File: config.mk
export PLATFORM = ihp-sg13g2
export DESIGN_NAME = lap_buffer
export DESIGN_NICKNAME = d
export VERILOG_FILES = /design/src/rtl/lap_buffer.sv
export SDC_FILE = /design/constraint.sdc
export NUM_CORES = 1
export LEC_CHECK = 0
export BUFFER_PORTS_ARGS = -buffer_cell sg13g2_buf_2
export CAP_MARGIN = 10
export CELL_PAD_IN_SITES_DETAIL_PLACEMENT = 1
export CELL_PAD_IN_SITES_GLOBAL_PLACEMENT = 1
export CORE_ASPECT_RATIO = 2
export CORE_MARGIN = 20
export CORE_UTILIZATION = 54
export DETAILED_ROUTE_END_ITERATION = 16
export MAX_ROUTING_LAYER = Metal4
export PLACE_DENSITY_LB_ADDON = 0.2
export SLEW_MARGIN = 20
export SYNTH_ARGS = -nofsm -noshare
export SYNTH_HDL_FRONTEND = slang
export SYNTH_SLANG_ARGS = --single-unit
File: constraint.sdc
create_clock -name clk -period 1.4 [get_ports clk]
set_input_delay 0.14 -clock clk [delete_from_list [all_inputs] [get_ports clk]]
set_output_delay 0.14 -clock clk [all_outputs]
set_load 0.005 [all_outputs]
File: src/rtl/lap_buffer.sv
// Lap buffer: four-entry circular store of captured stopwatch times with a live/recall view.
// Optional macro LAP_OVERWRITE_EN: a lap taken while full replaces the oldest entry instead of being dropped.
module lap_buffer (
    input  logic       clk,
    input  logic       reset,
    input  logic       i_lap,
    input  logic       i_recall,
    input  logic       i_clear,
    input  logic [6:0] msec,
    input  logic [5:0] sec,
    input  logic [5:0] min,
    input  logic [4:0] hour,
    output logic [6:0] o_msec,
    output logic [5:0] o_sec,
    output logic [5:0] o_min,
    output logic [4:0] o_hour,
    output logic       o_view_lap,
    output logic [1:0] o_lap_idx,
    output logic [2:0] o_lap_cnt,
    output logic       o_full
);

    typedef enum logic {LIVE, RECALL} state_t;

    state_t      state, state_next;
    logic [1:0]  head, head_next;
    logic [1:0]  idx, idx_next;
    logic [2:0]  count, count_next;
    logic        wr_en;
    logic [1:0]  wr_addr;
    logic [1:0]  rd_addr;
    logic        full;
    logic [23:0] live_time;
    logic [23:0] shown;
    logic [23:0] mem [4];

    assign full      = (count == 3'd4);
    assign live_time = {hour, min, sec, msec};
    assign rd_addr   = head + idx;

    always_ff @(posedge clk) begin
        if (reset) begin
            state <= LIVE;
            head  <= 2'd0;
            idx   <= 2'd0;
            count <= 3'd0;
        end else begin
            state <= state_next;
            head  <= head_next;
            idx   <= idx_next;
            count <= count_next;
        end
    end

    // Pulse priority is clear, then lap, then recall; a lower pulse in the same cycle is dropped.
    always_comb begin
        state_next = state;
        head_next  = head;
        idx_next   = idx;
        count_next = count;
        wr_en      = 1'b0;
        wr_addr    = head + count[1:0];
        if (i_clear) begin
            state_next = LIVE;
            head_next  = 2'd0;
            idx_next   = 2'd0;
            count_next = 3'd0;
        end else if (i_lap) begin
            if (!full) begin
                wr_en      = 1'b1;
                count_next = count + 3'd1;
            end
`ifdef LAP_OVERWRITE_EN
            else begin
                wr_en     = 1'b1;
                wr_addr   = head;
                head_next = head + 2'd1;
            end
`endif
        end else if (i_recall) begin
            if (state == LIVE) begin
                if (count != 3'd0) begin
                    state_next = RECALL;
                    idx_next   = 2'd0;
                end
            end else if ({1'b0, idx} < (count - 3'd1)) begin
                idx_next = idx + 2'd1;
            end else begin
                state_next = LIVE;
                idx_next   = 2'd0;
            end
        end
    end

    // Lap storage is not reset; only the head/count bookkeeping decides what is valid.
    always_ff @(posedge clk) begin
        if (!reset && wr_en) begin
            mem[wr_addr] <= live_time;
        end
    end

    always_ff @(posedge clk) begin
        if (reset) begin
            shown <= 24'd0;
        end else if (state == RECALL) begin
            shown <= mem[rd_addr];
        end else begin
            shown <= live_time;
        end
    end

    assign {o_hour, o_min, o_sec, o_msec} = shown;
    assign o_view_lap = (state == RECALL);
    assign o_lap_idx  = idx;
    assign o_lap_cnt  = count;
    assign o_full     = full;

endmodule

After elaboration in Yosys (flattened, before gate mapping)
Memories as Yosys holds them, arrays and structs flattened. A register that Yosys moved wholly into a read port is not among the register bits. Index checks and enable logic that the tools add are counted.

Word-level logic and storage cells: 34. Input bits: 29. Output and inout bits: 31. Memories kept: 1. RAM bits: 96. Register bits: 30.

Memory list: mem (depth 4, width 24, read ports 1, clocked after Yosys merged registers in 1, wr ports 1, RTL line 35) `logic [23:0] mem [4];`.

Multiplexer cells: 14. Reduce and logical (&&, ||, !) cells: 8. Add/sub/neg operators: 3. Bitwise gates (word level): 2. Equality and inequality tests: 1. Order comparisons: 1.

Operators with widths (number): $mux W24 (1); $mux W2 (5); $mux W1 (8); $reduce_and A2 Y1 (2); $add A3 B1 Y3 const B (1); $eq A3 B3 Y1 const B (1); $lt A2 B3 Y1 (1); $reduce_and A3 Y1 (1); $reduce_bool A3 Y1 (1); $sub A3 B1 Y3 const B (1); $add A2 B1 Y2 const B (1); $not A1 Y1 (2); $reduce_bool A2 Y1 (1); $reduce_or A2 Y1 (1); $logic_and A1 B1 Y1 (1); $logic_not A1 Y1 (1).

Depth between registers and ports, before layout
Depth in word-level cells: 7. Mapped depth: 6. Gate-level depth less buffers: 4.

Least setup slack after synthesis
No wires, ideal clock.

Kind: reg2reg. From: reg with a tool-made name. To: reg shown[10]. Data required time: 1.276 ns. Slack: 0.479 ns. Stages on the path, launching flop included: 6. Library setup time: 0.124 ns. Path buffers: 2. Arrival: 0.797 ns. Period minus slack after synthesis: 0.921 ns. Cells stage by stage: dfrbpq_1 -> buf_4 -> buf_4 -> mux4_1 -> a21oi_1 -> nor2_1.

RTL lines: to (signal assigned) (RTL line 106) `shown <= mem[rd_addr];`; to (signal assigned) (RTL line 108) `shown <= live_time;`; to (decl) (RTL line 34) `logic [23:0] shown;`.

Worst setup path after layout
From: in reset. To: mem mem[3][9].

Longest elaborated chain between the ends: 4.

RTL lines: from (decl) (RTL line 5) `input logic reset,`; $logic_not A1 Y1 (RTL line 97) `if (!reset && wr_en) begin`; $logic_and A1 B1 Y1 (RTL line 97); $mux W1 (RTL line 97); $mux W1 (not written as such) (RTL line 98) `mem[wr_addr] <= live_time;`; to (decl) (RTL line 35).

Every way passes these cells.

==> reports/qor.txt <==
status - complete, but fails checks
failing checks - fanout limit
crit-path max cell delay - 360 ps
Tightest Pin Transition - 355 ps
first-pass GRT wire length - 31.2 mm
TNS Setup - 0 ps
unique cell type count in the Yosys netlist - 27
Final min period - 1180 ps
total power divided by cell area - 799 nW/um^2
Critical path origin - reset
slew margin rel. - 85.8%
HP Class - in2reg
final cycle utilization of the critical path - 84.0%
drc violations - 0
Layout fillers - 982
GRT Util Overall - 12.2%
hold_sp - sec[1]
row count - 51
Vias/cell - 5.73
max-fanout violation count - 1
setup repair bufs after CTS - 0
Die Y - 237 um
final setup vio count - 0
Crit. End Element - register
IO buf count - 59
diode count - 0
Mapped Cells - 398
worst skew pair latency - 370 ps
Synth Flop Type - dfrbpq_1
WP data required - 1640 ps
I/O Pins - 60
drt total wl - 20.1 mm
P&R area growth vs syn - 31.0%
initial antenna violation count - 0
via count - 3798
fin nets - 694
CP most frequent cell - buf_1
Crit Path Class - in2reg
WP buf/inv - 4
P_leak - 375 nW
pin count of the biggest net entering global routing - 17
DRT antenna net count - 0
CTS Buffer Depth - 3
worst hold slack - 15.4 ps
Setup WS post-layout - 223 ps
clk sinks - 128
Slew Viols, Final - 0
post-synthesis sequential area ratio - 60.1%
worst r2r src - o_lap_cnt[2]$_SDFFE_PP0P_
Seq cells post-synth - 128
Detailed Place HPWL - 13.6 mm
CTS tree - done
die width - 138 um
total core area - 18900 sq um
Crit Path Max Fanout - 6
Critical Path, Cell by Cell - dlygate4sd3_1 -> buf_2 -> nor2_2 -> nand4_1 -> buf_1 -> buf_1 -> mux2_1
VDD IR max - 9.13 mV
Syn Area/Cell - 26.2 sq um
Reg2Reg Depth - 5
CTS Buf Count - 49
Die Footprint - 32700 sq um
total iterations of the first detailed-routing run - 6
fraction of layout cells with a size suffix above 1 - 19.3%
Routability Congestion - 0.609
H-tree depth - 5
mapped cell area - 10400 sq um
WP depth - 7
Hold Path Stages - 2
Overflow after GRT - 0
Worst-path clk slew - 20 ps
DP Worst Slack - 240 ps
Well-Tap Cells - 0
CP arrival - 1420 ps
CP delay by family, top - buffers and inverters
number of global-route vias before repair - 4230
Max Cap Violations - 0
Clock Skews - 8.72 ps
RSZ-0062 raised after global routing - no
CP startpoint kind - input port
DRT iter0 DRCs - 149
Starting Density - 55.2%
final hold vios - 0
fmax - 850 MHz
yosys warns - 1
CP max stage cell - dlygate4sd3_1
root buffer cell - buf_8
drt wl/cell - 30.3 um
==> cell type report <==
class | instances | area [sq um] | share of cell area, %
sequential | 128 | 6270 | 45.9
timing repair buffer | 121 | 1260 | 9.19
tie | 128 | 929 | 6.80
clock buffer | 49 | 1500 | 11.0
multi-input combinational | 233 | 3680 | 26.9
inverter | 4 | 21.8 | 0.159
==> stage by stage <==
stage	utilization [%]	instance area, sq um	instances	power (mW)
global placement	62.6	11800	593	6.12
floorplan	-	11400	525	5.97
CTS	72.3	13600	662	10.9
finish	72.3	13700	663	10.9
detailed placement	62.6	11800	593	6.15
global route	72.3	13700	663	11.2
==> cell usage in the layout, fill, tap and decap left out, types with 3 or more instances in the layout <==
cell and n:
tiehi 128, buf_16 16, nor2_1 27, a21oi_1 29
mux2_1 96, dfrbpq_1 128, inv_1 4, dlygate4sd3_1 21
nand2_1 4, buf_1 24, nand4_1 4, buf_2 72
buf_8 36, mux4_1 24, nand3_1 7, or3_1 3
nor2b_1 24
==> worst register-to-register path, stage by stage (launching register included) <==
cell and delay, ps:
dfrbpq_1 250, inv_1 110, nand4_1 170, buf_2 170
buf_2 180, mux2_1 170
==> timing repair <==
item / 4_1_cts / 5_1_grt
gates resized for setup: 0 / 0
hold buffers: 20 / 1
hold endpoints to repair: 52 / 3
endpoints found under the setup margin: 0 / 0
==> logic make-up (layout without fill, tap and decap cells) <==
group | after synthesis | in the layout | synth area share [%]
AOI/OAI and AO/OA | 31 | 31 | 2.71
xor gates and xnor gates | 2 | 2 | 0.278
buffers and inverters | 36 | 174 | 4.56
DFF | 128 | 128 | 60.1
muxes | 120 | 120 | 25.5
other | 1 | 128 | 0.0696
and+or+nand+nor | 80 | 80 | 6.78
==> power breakdown <==
| group | total [mW] | switching [mW] | internal [mW] |
|---|---|---|---|
| Clock | 4.72 | 1.34 | 3.38 |
| Sequential | 5.58 | 0.142 | 5.44 |
| Combinational | 0.610 | 0.229 | 0.381 |
==> synth_stat cells (all sizes together), types with 2 or more instances <==
cell	n	area (sq um)
nand3b	2	25.4
or3	3	38.1
nand4	4	43.5
nor2	29	218
mux4	24	914
inv	4	21.8
mux2	96	1740
nand2b	2	18.1
xnor2	2	29.0
nor2b	25	230
nand2	4	29.0
dfrbpq	128	6270
nand3	7	63.5
a21oi	29	263
buf	32	454
==> registers in the layout, summed over array words and instances (netlist names), named ones only <==
name        cells
mem            96
o_lap_cnt       3
shown          24
o_lap_idx       2
o_view_lap      1
==> path summary, 6_finish.rpt <==
check                          to  slack (ps)
max           mem[3][9]$_DFFE_PP_         220
min           mem[3][8]$_DFFE_PP_          20
max reg2reg  mem[0][19]$_DFFE_PP_         230
min reg2reg   mem[0][8]$_DFFE_PP_         320
==> routing by layer <==
metal   up-vias  part of all wire (%)  wire (um)  global-route usage (%)
Metal4        0                   1.4        287                       0
Metal3       49                    36       7310                    11.4
Metal5        -                     0          0                       -
Metal2     1786                    62      12500                    25.6
Metal1     1963                     -          -                       -
Power figures use the tool's default switching activity.
